===== config.mk =====
export PLATFORM = asap7
export DESIGN_NAME = serial_write_buffer
export DESIGN_NICKNAME = d
export VERILOG_FILES = /design/src/rtl/serial_write_buffer_pkg.sv /design/src/rtl/serial_write_buffer.sv
export SDC_FILE = /design/constraint.sdc
export NUM_CORES = 1
export LEC_CHECK = 0
export ABC_AREA = 1
export BUFFER_PORTS_ARGS = -buffer_cell BUFx2_ASAP7_75t_R
export CAP_MARGIN = 20
export CORE_UTILIZATION = 59
export CORNER = TC
export DETAILED_ROUTE_END_ITERATION = 8
export HOLD_SLACK_MARGIN = 8.0
export PLACE_DENSITY_LB_ADDON = 0.1
export SLEW_MARGIN = 20
export SYNTH_ARGS = -nofsm -noshare
export SYNTH_HDL_FRONTEND = slang
export SYNTH_SLANG_ARGS = --single-unit
export TNS_END_PERCENT = 50

===== constraint.sdc =====
# times in ps, capacitances in fF
create_clock -name sys_clk -period 360 [get_ports sys_clk]
set_clock_uncertainty 20 [all_clocks]
set_input_delay 36 -clock sys_clk [delete_from_list [all_inputs] [get_ports sys_clk]]
set_output_delay 36 -clock sys_clk [all_outputs]
set_load 2 [all_outputs]

===== src/rtl/serial_write_buffer_pkg.sv =====
`default_nettype none
// ============================================================================
// Module      : serial_write_buffer_pkg
// Description : Shared types and helpers for the serial write buffer: FSM
//               state encoding, default word width and counter sizing.
// Revision    : 1.0 - initial release
// ============================================================================
package serial_write_buffer_pkg;

   localparam int DEFAULT_BUF_SIZE = 8;

   typedef enum logic [0:0] {
      IDLE  = 1'b0,
      SHIFT = 1'b1
   } state_t;

   // Bit counter must be able to hold the value BUF_SIZE itself.
   function automatic int cnt_width(input int size);
      return $clog2(size + 1);
   endfunction

endpackage
`default_nettype wire


===== src/rtl/serial_write_buffer.sv =====
`default_nettype none
// ============================================================================
// Module      : serial_write_buffer
// Description : Parallel-in, serial-out transmit buffer. Loads a word on
//               start and presents one bit per write_sig strobe on data_out.
//               Bit order is MSB first; defining
//               SERIAL_WRITE_BUFFER_LSB_FIRST_EN selects LSB first.
// Revision    : 1.0 - initial release
// ============================================================================
module serial_write_buffer
   import serial_write_buffer_pkg::*;
#(
   parameter int BUF_SIZE = DEFAULT_BUF_SIZE
) (
   input  logic                sys_clk,
   input  logic                rst,
   input  logic                start,
   input  logic                write_sig,
   input  logic [BUF_SIZE-1:0] data_in,
   output logic                data_out,
   output logic                done_sig
);

   localparam int                c_cnt_w    = cnt_width(BUF_SIZE);
   localparam logic [c_cnt_w-1:0] c_cnt_last = c_cnt_w'(BUF_SIZE - 1);
   localparam logic [c_cnt_w-1:0] c_cnt_one  = c_cnt_w'(1);

   state_t                r_state;
   state_t                w_state_nxt;
   logic [BUF_SIZE-1:0]   r_shift;
   logic [BUF_SIZE-1:0]   w_shift_nxt;
   logic [BUF_SIZE-1:0]   w_shifted;
   logic [c_cnt_w-1:0]    r_cnt;
   logic [c_cnt_w-1:0]    w_cnt_nxt;
   logic                  r_done;
   logic                  w_done_nxt;

   // The output bit is taken straight from the shift register; zeros are
   // shifted in, so the line reads 0 once the last bit has been consumed.
`ifdef SERIAL_WRITE_BUFFER_LSB_FIRST_EN
   assign w_shifted = {1'b0, r_shift[BUF_SIZE-1:1]};
   assign data_out  = r_shift[0];
`else
   assign w_shifted = {r_shift[BUF_SIZE-2:0], 1'b0};
   assign data_out  = r_shift[BUF_SIZE-1];
`endif

   assign done_sig = r_done;

   // State register.
   always_ff @(posedge sys_clk or negedge rst) begin
      if (!rst) begin
         r_state <= IDLE;
      end else begin
         r_state <= w_state_nxt;
      end
   end

   // Shift register, bit counter and done flag.
   always_ff @(posedge sys_clk or negedge rst) begin
      if (!rst) begin
         r_shift <= '0;
         r_cnt   <= '0;
         r_done  <= 1'b1;
      end else begin
         r_shift <= w_shift_nxt;
         r_cnt   <= w_cnt_nxt;
         r_done  <= w_done_nxt;
      end
   end

   // Next-state and datapath update; start has priority over write_sig in IDLE.
   always_comb begin
      w_state_nxt = r_state;
      w_shift_nxt = r_shift;
      w_cnt_nxt   = r_cnt;
      w_done_nxt  = r_done;
      case (r_state)
         IDLE: begin
            if (start) begin
               w_shift_nxt = data_in;
               w_cnt_nxt   = '0;
               w_done_nxt  = 1'b0;
               w_state_nxt = SHIFT;
            end
         end
         SHIFT: begin
            if (write_sig) begin
               w_cnt_nxt   = r_cnt + c_cnt_one;
               w_shift_nxt = w_shifted;
               if (r_cnt == c_cnt_last) begin
                  w_shift_nxt = '0;
                  w_done_nxt  = 1'b1;
                  w_state_nxt = IDLE;
               end
            end
         end
         default: begin
            w_state_nxt = IDLE;
         end
      endcase
   end

endmodule
`default_nettype wire


===== asap7_excerpts/config.mk =====
# From asap7/config.mk (excerpt)
# A value set with ?= is a default, which the design's own settings replace.
export DONT_USE_CELLS          = *x1p*_ASAP7* *xp*_ASAP7*
export DONT_USE_CELLS          += SDF* ICG*
export IO_PLACER_H             ?= M4
export IO_PLACER_V             ?= M5
export MIN_ROUTING_LAYER       ?= M2
export MIN_CLK_ROUTING_LAYER   ?= M4
export MAX_ROUTING_LAYER       ?= M7

===== asap7_excerpts/tech.lef =====
# From asap7/lef/asap7_tech_1x_201209.lef (excerpt)
LAYER M1
  TYPE ROUTING ;
  DIRECTION VERTICAL ;
  PITCH 0.036 ;
  WIDTH 0.018 ;
END M1
LAYER M2
  TYPE ROUTING ;
  DIRECTION HORIZONTAL ;
  WIDTH 0.018 ;
  PITCH 0.045 0.036 ;
END M2
LAYER M3
  TYPE ROUTING ;
  DIRECTION VERTICAL ;
  PITCH 0.036 ;
  WIDTH 0.018 ;
END M3
LAYER M4
  TYPE ROUTING ;
  DIRECTION HORIZONTAL ;
  PITCH 0.048 ;
  WIDTH 0.024 ;
END M4
LAYER M5
  TYPE ROUTING ;
  DIRECTION VERTICAL ;
  PITCH 0.048 ;
  WIDTH 0.024 ;
END M5
LAYER M6
  TYPE ROUTING ;
  DIRECTION HORIZONTAL ;
  PITCH 0.064 ;
  WIDTH 0.032 ;
END M6
LAYER M7
  TYPE ROUTING ;
  DIRECTION VERTICAL ;
  PITCH 0.064 ;
  WIDTH 0.032 ;
  TYPE ROUTING ;
  DIRECTION VERTICAL ;
END M7
# From asap7/lef/asap7sc7p5t_28_R_1x_220121a.lef (excerpt)
SITE asap7sc7p5t
  CLASS CORE ;
  SIZE 0.054 BY 0.270 ;
END asap7sc7p5t

===== asap7_excerpts/setRC.tcl =====
# From asap7/setRC.tcl (excerpt)
# kohm/um and fF/um, for estimates until the routed wires are extracted.
set_layer_rc -layer M2 -resistance 4.62311E-02 -capacitance 1.84542E-01
set_layer_rc -layer M3 -resistance 3.63251E-02 -capacitance 1.53955E-01
set_layer_rc -layer M4 -resistance 2.03083E-02 -capacitance 1.89434E-01
set_layer_rc -layer M5 -resistance 1.93005E-02 -capacitance 1.71593E-01
set_layer_rc -layer M6 -resistance 1.18619E-02 -capacitance 1.76146E-01
set_layer_rc -layer M7 -resistance 1.25311E-02 -capacitance 1.47030E-01
set_wire_rc -signal -resistance 3.23151E-02 -capacitance 1.73323E-01
set_wire_rc -clock -resistance 5.13971E-02 -capacitance 1.44549E-01

===== asap7_excerpts/cells.lib =====
/* Excerpt of the cell library that the flow read, with its values unchanged. Cells: for some kinds
   of gate, the type with the most total area after synthesis (run 1). It also covers part of the
   worst setup path after synthesis (run 1). Some of that path's arcs have their delay table, in
   full. Of an arc's conditions, only those that set its delay on the path are kept. The other
   tables are samples, cut to their first index points. All files have the units and conditions of
   the first. Other cells, attributes and tables are omitted. */
/* asap7/lib/NLDM/asap7sc7p5t_AO_RVT_TT_nldm_211120.lib.gz */
library (asap7sc7p5t_AO_RVT_TT_nldm_211120) {
  delay_model : table_lookup;
  capacitive_load_unit (1,ff);
  leakage_power_unit : "1pW";
  time_unit : "1ps";
  voltage_unit : "1V";
  input_threshold_pct_fall : 50;
  input_threshold_pct_rise : 50;
  nom_temperature : 25;
  nom_voltage : 0.7;
  output_threshold_pct_fall : 50;
  output_threshold_pct_rise : 50;
  slew_lower_threshold_pct_fall : 10;
  slew_lower_threshold_pct_rise : 10;
  slew_upper_threshold_pct_fall : 90;
  slew_upper_threshold_pct_rise : 90;
  operating_conditions (PVT_0P7V_25C) {
    process : 1;
    temperature : 25;
    voltage : 0.7;
  }
  lu_table_template (delay_template_7x7_x1) {
    variable_1 : input_net_transition;
    variable_2 : total_output_net_capacitance;
  }
  cell (AOI21x1_ASAP7_75t_R) {
    area : 0.11664;
    leakage_power () {
      value : 126.959;
    }
    pin (Y) {
      direction : output;
      function : "(!A1 * !B) + (!A2 * !B)";
      max_capacitance : 23.04;
      timing () {
        related_pin : "B";
        timing_sense : negative_unate;
        timing_type : combinational;
        when : "(A1 * !A2)";
        cell_rise (delay_template_7x7_x1) {
          index_1 ("5, 10, 20, 40, 80, 160, 320");
          index_2 ("0.36, 0.72, 1.44, 2.88, 5.76, 11.52, 23.04");
          values ( \
            "8.80199, 10.2761, 13.1697, 18.8431, 30.0584, 52.3643, 96.8933", \
            "10.3047, 11.7541, 14.7002, 20.4118, 31.6265, 53.9589, 98.4339", \
            "13.0771, 14.8806, 17.9231, 23.5692, 34.8207, 57.2122, 101.641", \
            "16.8376, 19.17, 23.2923, 30.0869, 41.5055, 63.7484, 108.211", \
            "21.7051, 24.8988, 30.3837, 39.5375, 54.1464, 77.5279, 121.396", \
            "28.1571, 32.4026, 39.7459, 52.1511, 71.3536, 102.296, 149.052", \
            "36.7224, 42.3474, 52.0501, 68.4358, 94.4841, 135.466, 197.9" \
          );
        }
      }
    }
    pin (A1) {
      direction : input;
      capacitance : 1.11252;
    }
    pin (A2) {
      direction : input;
      capacitance : 0.963289;
    }
    pin (B) {
      direction : input;
      capacitance : 1.13437;
    }
  }
}
/* asap7/lib/NLDM/asap7sc7p5t_OA_RVT_TT_nldm_211120.lib.gz */
library (asap7sc7p5t_OA_RVT_TT_nldm_211120) {
  cell (OAI21x1_ASAP7_75t_R) {
    area : 0.11664;
    leakage_power () {
      value : 140.085;
    }
    pin (Y) {
      direction : output;
      function : "(!A1 * !A2) + (!B)";
      max_capacitance : 46.08;
    }
    pin (A1) {
      direction : input;
      capacitance : 1.1124;
    }
    pin (A2) {
      direction : input;
      capacitance : 0.952497;
    }
    pin (B) {
      direction : input;
      capacitance : 1.25069;
    }
  }
}
/* asap7/lib/NLDM/asap7sc7p5t_SEQ_RVT_TT_nldm_220123.lib */
library (asap7sc7p5t_SEQ_RVT_TT_nldm_220123) {
  lu_table_template (delay_template_7x7) {
    variable_1 : input_net_transition;
    variable_2 : total_output_net_capacitance;
  }
  power_lut_template (passive_power_template_7x1) {
    variable_1 : input_transition_time;
  }
  cell (DFFASRHQNx1_ASAP7_75t_R) {
    area : 0.37908;
    leakage_power () {
      value : 288.555;
    }
    pin (QN) {
      direction : output;
      function : "IQN";
      max_capacitance : 46.08;
      timing () {
        related_pin : "CLK";
        timing_sense : non_unate;
        timing_type : rising_edge;
        cell_fall (delay_template_7x7) {
          index_1 ("5, 10, 20, 40, 80, 160, 320");
          index_2 ("0.72, 1.44, 2.88, 5.76, 11.52, 23.04, 46.08");
          values ( \
            "52.3163, 58.133, 67.2161, 80.6453, 102.26, 141.037, 216.121", \
            "54.0278, 59.8579, 68.9454, 82.3745, 103.994, 142.767, 217.848", \
            "57.3852, 63.2169, 72.3062, 85.7377, 107.359, 146.133, 221.215", \
            "63.0432, 68.8819, 77.9739, 91.4094, 113.046, 151.79, 226.828", \
            "71.2421, 77.1001, 86.1947, 99.6339, 121.274, 160.028, 235.072", \
            "82.509, 88.3227, 97.4044, 110.844, 132.466, 171.227, 246.26", \
            "97.6352, 103.419, 112.47, 125.896, 147.549, 186.348, 261.403" \
          );
        }
      }
    }
    pin (CLK) {
      direction : input;
      capacitance : 0.462899;
      internal_power () {
        when : "(!D * !RESETN * !SETN * !QN)";
        rise_power (passive_power_template_7x1) {
          index_1 ("5, 10, 20");
          values ( \
            "0.267014, 0.264108, 0.259228" \
          );
        }
      }
    }
    pin (D) {
      direction : input;
      capacitance : 0.561679;
    }
    pin (RESETN) {
      direction : input;
      capacitance : 0.73979;
    }
    pin (SETN) {
      direction : input;
      capacitance : 1.07945;
    }
    ff (IQN,IQNN) {
      clear : "!SETN";
      clocked_on : "CLK";
      next_state : "!D";
      preset : "!RESETN";
    }
  }
}
/* asap7/lib/NLDM/asap7sc7p5t_SIMPLE_RVT_TT_nldm_211120.lib.gz */
library (asap7sc7p5t_SIMPLE_RVT_TT_nldm_211120) {
  lu_table_template (delay_template_7x7_x1) {
    variable_1 : input_net_transition;
    variable_2 : total_output_net_capacitance;
  }
  cell (AND3x1_ASAP7_75t_R) {
    area : 0.08748;
    leakage_power () {
      value : 100.76;
    }
    pin (Y) {
      direction : output;
      function : "(A * B * C)";
      max_capacitance : 46.08;
    }
    pin (A) {
      direction : input;
      capacitance : 0.589755;
    }
    pin (B) {
      direction : input;
      capacitance : 0.553015;
    }
    pin (C) {
      direction : input;
      capacitance : 0.55229;
    }
  }
  cell (AND3x4_ASAP7_75t_R) {
    area : 0.20412;
    pin (Y) {
      direction : output;
      function : "(A * B * C)";
      max_capacitance : 184.32;
      timing () {
        related_pin : "A";
        timing_sense : positive_unate;
        timing_type : combinational;
        cell_fall (delay_template_7x7_x1) {
          index_1 ("5, 10, 20, 40, 80, 160, 320");
          index_2 ("2.88, 5.76, 11.52, 23.04, 46.08, 92.16, 184.32");
          values ( \
            "23.5001, 26.9339, 32.608, 42.6343, 61.7237, 99.4368, 174.695", \
            "25.1354, 28.5694, 34.2458, 44.2772, 63.3605, 101.089, 176.332", \
            "28.7844, 32.2055, 37.8876, 47.9274, 67.0265, 104.74, 179.98", \
            "35.8432, 39.2491, 44.9579, 55.0213, 73.9227, 111.416, 186.685", \
            "46.4386, 50.1517, 56.1807, 66.2973, 85.4575, 123.141, 198.363", \
            "61.3956, 65.6504, 72.0389, 82.6304, 101.864, 139.536, 214.574", \
            "82.5876, 87.323, 94.4472, 105.552, 125.214, 162.868, 238.078" \
          );
        }
      }
    }
    pin (A) {
      direction : input;
      capacitance : 0.994911;
    }
    pin (B) {
      direction : input;
      capacitance : 0.952843;
    }
    pin (C) {
      direction : input;
      capacitance : 0.984791;
    }
  }
  cell (NAND2x1_ASAP7_75t_R) {
    area : 0.08748;
    leakage_power () {
      value : 91.2355;
    }
    pin (Y) {
      direction : output;
      function : "(!A) + (!B)";
      max_capacitance : 46.08;
    }
    pin (A) {
      direction : input;
      capacitance : 0.990183;
    }
    pin (B) {
      direction : input;
      capacitance : 0.990331;
    }
  }
}

* Use of the excerpt's cells after synthesis (run 1) *
instances and area
  cell                           count  area (um^2)
  DFFASRHQNx1                    14     5.307
  OAI21x1                        10     1.166
  AOI21x1                        8      0.933
  NAND2x1                        10     0.875
  AND3x1                         6      0.525
  AND3x4                         1      0.204
  types not in the excerpt (14)  32     2.843
  all cells                      81     11.854

* Worst setup path after synthesis (run 1), arc by arc *
OpenSTA, ideal clock, no wires.

start of the path
  path kind = register to register
  clock arrival at the launching flip-flop = 0.0 ps

arc by arc
  cell         pins       edges         input transition (ps)  fanout  load capacitance (fF)  arc delay (ps)  output arrival (ps)
  DFFASRHQNx1  CLK to QN  rise to fall  0.0                    5       6.22                   80.6            80.6
  INVx3        A to Y     fall to rise  59.3                   2       2.59                   19.0            99.6
  NAND2x2      B to Y     rise to fall  21.8                   8       6.43                   19.3            119.0
  BUFx12f      A to Y     fall to fall  25.5                   10      11.84                  25.8            144.7
  AND3x4       A to Y     fall to fall  12.8                   1       1.13                   24.1            168.8
  AOI21x1      B to Y     fall to rise  9.2                    1       0.56                   10.9            179.7

end of the path
  arrival = 179.7 ps
  required time = 316.5 ps
  path slack = 136.8 ps

==> results.ini, run 1 <==
[hold_path]
hold_depth=4
hold_path_class=primary input to flip-flop
min_from=data_in[1]
min_to=r_shift[1]$_DFFE_PN0P_

[cells_and_area]
fin_util=0.790
drive_above_1_share=0.314
nNetsFinal=135
num_antenna_cells=0
design_area_um2=15.1
areaGrowthSynthToFinish_pct=27.5

[floorplan]
dieArea_um2=42.0
placement_rows=16
die_w_um=6.48
die_y_um=6.48
start_util=0.620
core_area_um2=19.1
num_io_pins=14

[synthesis]
synth_top_area_frac=0.448
yosys.area_share.adder=0
yosysSeqAreaShare=0.448
synth_compound_area_frac=0.221
synthTopCellsByArea=DFFASRHQNx1 45%, OAI21x1 9.8%, AOI21x1 7.9%, NAND2x1 7.4%, AND3x1 4.4%
synth_area_um2=11.9
postSynth.asyncResetShare=1.00
synth_comb_area_leader=simple AND/OR/NAND/NOR gates
yosys.area_share.simple=0.251
synthXorXnorAreaFrac=0
syn_inst=81
ys_seq_elements=14
yosysWarnings=1
synth_flop_cell=DFFASRHQNx1
synth_cell_type_count=20
yosysTopAreaCell=DFFASRHQNx1
avgSynthCellArea_um2=0.146

[timing]
layout_min_cycle_time_ps=241
fmaxAchievable_mhz=4150
slew_viol_final=0
tightest_slew_ps=97.6
rsz0062_at_grt=no
fin_crit_sh=0.669
setup_violations=0
relSlewSlack=0.695
hold_viol=0
final.setup.tns_ps=0

[cts]
cts.htree.levels=1
cts_tree=done
postCtsSetupRepairBufs=0
ctsRootBufferMaster=BUFx2
cts_buffers=3
cts_resized=0
cts.sinks=14
cts.hold.buffers_added=12
clkLatencyLatePin_ps=41
clk_path_buf_depth=2
path_clk_slew_ps=24

[critical_path]
cp-startpoint=r_state$_DFF_PN0_
r2r_end=r_shift[1]$_DFFE_PN0P_
rrSetupSlack_ps=119
crit_chain=INVx3, NAND2x2, AND3x4, AOI21x1
r2r-start=r_state$_DFF_PN0_
critical_path_required_ps=365
path_max_fanout=17
cpPeakStageDelay_ps=91
crit_path_end_kind=flip-flop
reg2reg_depth=4
critical_path_class=flip-flop to flip-flop
worstPathArrival_ps=246
slowest_stage=DFFASRHQNx1
startpoint_type=flip-flop

[grt]
grt_pass1_wl_um=332
grt_pass1_vias=798
grt_max_degree=18
grtUsageTotal=0.0651
grt-ovfl-total=0

[power]
cellLeakagePower_nw=9.04
pwr_density_cell_mw_per_mm2=14900
ir_drop_uv=5630
power.total_mw=0.225

[route]
first_pass_iters=3
avgViaCountPerCell=5.42
drtIter0Drc=28
routedWlPerCell_um=1.28
antenna_left=0
totalWireLength_um=196
via_count=829
post-route-drc-count=0

[outcome]
outcome=finished, final reports clean

[run]
maxCapViolations=0

[placed_design]
placed_area_um2=14.0
dp_hpwl_um=145
io_buffers=13
gp_congestion=0.480

-- cell usage in the layout, fill, tap and decap left out --
master	count
AND2x2	1
AND3x1	6
AND3x4	1
AO21x1	1
AO22x1	1
AOI21x1	8
BUFx2	29
DFFASRHQNx1	14
INVx1	11
INVx3	1
NAND2x1	10
NAND2x2	2
NAND3x1	2
NOR2x1	5
NOR2x2	1
OA21x2	3
OAI21x1	10
OR3x1	1
TIEHIx1	14
-- state kept, by name, summed over array words and instances (netlist names) --
| register | flops |
|---|---|
| r_state | 1 |
| r_shift | 8 |
| r_cnt | 4 |
| done_sig | 1 |
-- cell usage after synthesis, types with 2 or more instances --
cell	count
NAND2x2	2
INVx1	11
OAI21x1	10
AOI21x1	8
NOR2x1	5
DFFASRHQNx1	14
AND3x1	6
OA21x2	3
NAND3x1	2
NAND2x1	10
-- layout make-up --
| class | instances | area (um^2) |
|---|---|---|
| flip-flops and latches | 14 | 5.31 |
| inverters | 12 | 0.554 |
| clock buffers | 3 | 0.219 |
| multi-input cells | 52 | 5.60 |
| well taps | 32 | 0.933 |
| fillers | 97 | 4.01 |
| tie cells | 14 | 0.612 |
| repair buffers | 26 | 1.90 |
-- per-stage QoR --
stage | hold slack, ps | worst slack, ps | instances
after CTS | 9.42 | 120 | 152
after floorplan | -10.7 | 137 | 94
after global routing | 10.0 | 111 | 153
final | 12.3 | 119 | 153
after global placement | 24.4 | 122 | 137
after detailed placement | 24.0 | 120 | 137
-- worst max-delay path by stage --
stage | end | slack (ps) | depth (start not counted)
after CTS | r_shift[1]$_DFFE_PN0P_ | 120 | 4
after detailed placement | r_shift[1]$_DFFE_PN0P_ | 120 | 4
after floorplan | r_shift[1]$_DFFE_PN0P_ | 137 | 5
after global routing | r_shift[1]$_DFFE_PN0P_ | 111 | 4
after global placement | r_shift[1]$_DFFE_PN0P_ | 122 | 4
final | r_shift[1]$_DFFE_PN0P_ | 119 | 4
-- logic make-up (layout without fill, tap and decap cells) --
family / Yosys count / in the layout
AND/OR/NAND/NOR: 29 / 29
other: 1 / 14
AO/OA/AOI/OAI: 23 / 23
buffers and inverters: 14 / 41
flip-flops: 14 / 14
-- worst max-delay path, delay by kind of cell, from the launching register on --
| family | cells | cell delay [ps] |
|---|---|---|
| simple gates | 2 | 76 |
| compound gates | 1 | 12 |
| flops | 1 | 91 |
| buf+inv | 1 | 21 |
-- layer usage --
metal | global-route usage | wire, um | vias to the layer above
M7 | 0 | 0 | -
M6 | 0 | 0 | 0
M5 | 0.0441 | 12 | 0
M4 | 0.0180 | 13 | 11
M3 | 0.128 | 99 | 30
M2 | 0.132 | 69 | 460
M1 | - | - | 328
-- report_power, final --
| part | internal, mW | switching [mW] |
|---|---|---|
| Combinational | 0.0449 | 0.0624 |
| Clock | 0.00865 | 0.0137 |
| Sequential | 0.0761 | 0.0196 |
Note: power is estimated with default switching activity, not from simulation.
==> run 2: changes to the inputs <==
Settings changed: ABC_AREA 1 to 0, CORE_UTILIZATION 59 to 56.
Clock period 360 ps to 250 ps, I/O delays scaled along.
==> run 2 against run 1 <==
  * Synthesized cell count did not move
  * First-iteration DRC count fell by 21%
  * Design area rose by 16%
  * Setup slack got worse by 110 ps
  * Worst hold slack got worse by 2.7 ps
  * Global-route usage rose by 0.19 points
  * Via count rose by 20%
  * Register-to-register slack got worse by 110 ps
  * Sequential power rose by 41%
  * Critical path type unchanged
  * Flip-flop and latch count did not move
  * Die area rose by 13%
==> results.ini, run 2 <==
[outcome]
outcome=finished, final reports clean

[cts]
clk_path_buf_depth=2
path_clk_slew_ps=24
ctsRootBufferMaster=BUFx2
cts_buffers=3
postCtsSetupRepairBufs=0
cts.htree.levels=1
cts_tree=done
cts_resized=0
cts.sinks=14
clkLatencyLatePin_ps=42
cts.hold.buffers_added=23

[grt]
grtUsageTotal=0.0670
grt-ovfl-total=0
m4_usage=0.0214
grt_max_degree=21
grt_pass1_wl_um=416
grt_use_m2=0.142
busiest_layer=M2
grt_pass1_vias=943
m3_usage=0.135

[synthesis]
avgSynthCellArea_um2=0.166
postSynth.asyncResetShare=1.00
synthTopCellsByArea=DFFASRHQNx1 39%, AO31x2 14%, AOI22x1 7.6%, OAI22x1 7.6%, OR2x2 5.2%
yosysTopAreaCell=DFFASRHQNx1
yosysSeqAreaShare=0.394
ys_seq_elements=14
yosysWarnings=1
synth_area_um2=13.5
synth.most_common_cell=DFFASRHQNx1
synth_flop_cell=DFFASRHQNx1
synth_cell_type_count=28
ys_top_cells_by_count=14 x DFFASRHQNx1, 8 x AO31x2, 8 x OR2x2
synth_top_area_frac=0.394
syn_inst=81

[cells_and_area]
num_antenna_cells=0
largestRegisters=r_shift x8, r_cnt x4
nNetsFinal=145
drive_above_1_share=0.527
top_register=r_shift
areaGrowthSynthToFinish_pct=30.1
largest_reg_flops=8
layout_common_cells=39 x BUFx2, 14 x DFFASRHQNx1, 14 x TIEHIx1
final_common_cell=BUFx2

[route]
first_pass_iters=2
drtIter0Drc=22
via_count=991
antenna_left=0
totalWireLength_um=239
post-route-drc-count=0
routedWlPerCell_um=1.45
avgViaCountPerCell=6.01

[critical_path]
worstPathArrival_ps=254
critical_path_class=flip-flop to flip-flop
path_max_fanout=20
rrSetupSlack_ps=4
r2r-start=r_state$_DFF_PN0_
reg2reg_depth=4
r2r_end=r_shift[0]$_DFFE_PN0P_
crit_path_end_kind=flip-flop
startpoint_type=flip-flop
critical_path_required_ps=258

[timing]
slew_viol_final=0
hold_ws_ps=9.59
rsz0062_at_grt=no
setup_violations=0
relSlewSlack=0.738
final.setup.tns_ps=0
fin_crit_sh=0.982
layout_min_cycle_time_ps=246
fmaxAchievable_mhz=4070
hold_viol=0
tightest_slew_ps=83.9

[power]
pwr_density_cell_mw_per_mm2=21300
cellLeakagePower_nw=11.4
ir_drop_uv=7920

[placed_design]
io_buffers=13
dp_hpwl_um=162
gp_congestion=0.492

[floorplan]
start_util=0.603
die_w_um=6.90
die_y_um=6.90
dieArea_um2=47.6
placement_rows=17
num_io_pins=14
core_area_um2=22.3

[run]
maxCapViolations=0

[hold_path]
hold_path_class=primary input to asynchronous set/reset pin

[run 2: cell count changes after synthesis, sizes merged, moves of 4 or more]
cell / before / now
AOI21: 8 / 0
OR2: 0 / 8
AND3: 7 / 2
NOR2: 6 / 2
NAND2: 12 / 1
BUF: 2 / 6
OAI21: 10 / 0
OAI22: 0 / 7
AO31: 0 / 8
AOI22: 0 / 7
[run 2: cell type report]
class	instances	area, um^2
well taps	34	0.991
repair buffers	40	3.03
clock buffers	3	0.219
multi-input cells	51	6.90
inverters	9	0.452
fillers	114	4.80
flip-flops and latches	14	5.31
tie cells	14	0.612
[run 2: metal layers]
layer  share of wire  wire, um
M7                 0         0
M6                 0         0
M5             0.038         9
M4             0.079        19
M3              0.53       126
M2              0.35        84
[run 2: through the flow]
step | util | instances | setup WS [ps] | instance area [um^2] | power (mW)
2_1_floorplan | - | 94 | 43.5 | 14.0 | 0.311
3_3_place_gp | 0.700 | 139 | 25.0 | 15.6 | 0.332
3_5_place_dp | 0.700 | 139 | 22.1 | 15.6 | 0.335
4_1_cts | 0.785 | 165 | 5.71 | 17.5 | 0.373
5_1_grt | 0.785 | 165 | 0.227 | 17.5 | 0.386
6_report | 0.785 | 165 | 4.40 | 17.5 | 0.373
[run 2: cells by family (layout without fill, tap and decap cells)]
kind of cell,Yosys count,in the layout,synth area share
AND/OR/NAND/NOR,21,21,0.150
other,1,14,0.00325
buffers and inverters,15,52,0.0899
AO/OA/AOI/OAI,30,30,0.363
flip-flops,14,14,0.394
[run 2: power by group]
group / internal, mW / switching [mW]
clock: 0.0125 / 0.0201
sequential: 0.107 / 0.0276
combinational: 0.105 / 0.0999
[run 2: how the worst max path moves through the flow]
stage,startpoint,to,slack (ps),depth (start not counted)
global route,r_state$_DFF_PN0_,r_shift[0]$_DFFE_PN0P_,0.2,4
CTS,r_state$_DFF_PN0_,r_shift[0]$_DFFE_PN0P_,6,4
detailed placement,r_state$_DFF_PN0_,r_shift[0]$_DFFE_PN0P_,22,3
finish,r_state$_DFF_PN0_,r_shift[0]$_DFFE_PN0P_,4,4
global placement,r_state$_DFF_PN0_,r_shift[0]$_DFFE_PN0P_,25,3
floorplan,r_cnt[0]$_DFFE_PN0P_,r_state$_DFF_PN0_,44,3
[run 2: worst max-delay path, stage by stage, from the launching register on]
cell	delay, ps
DFFASRHQNx1	71
BUFx6f	35
OA21x2	50
AO32x1	36
BUFx2	19
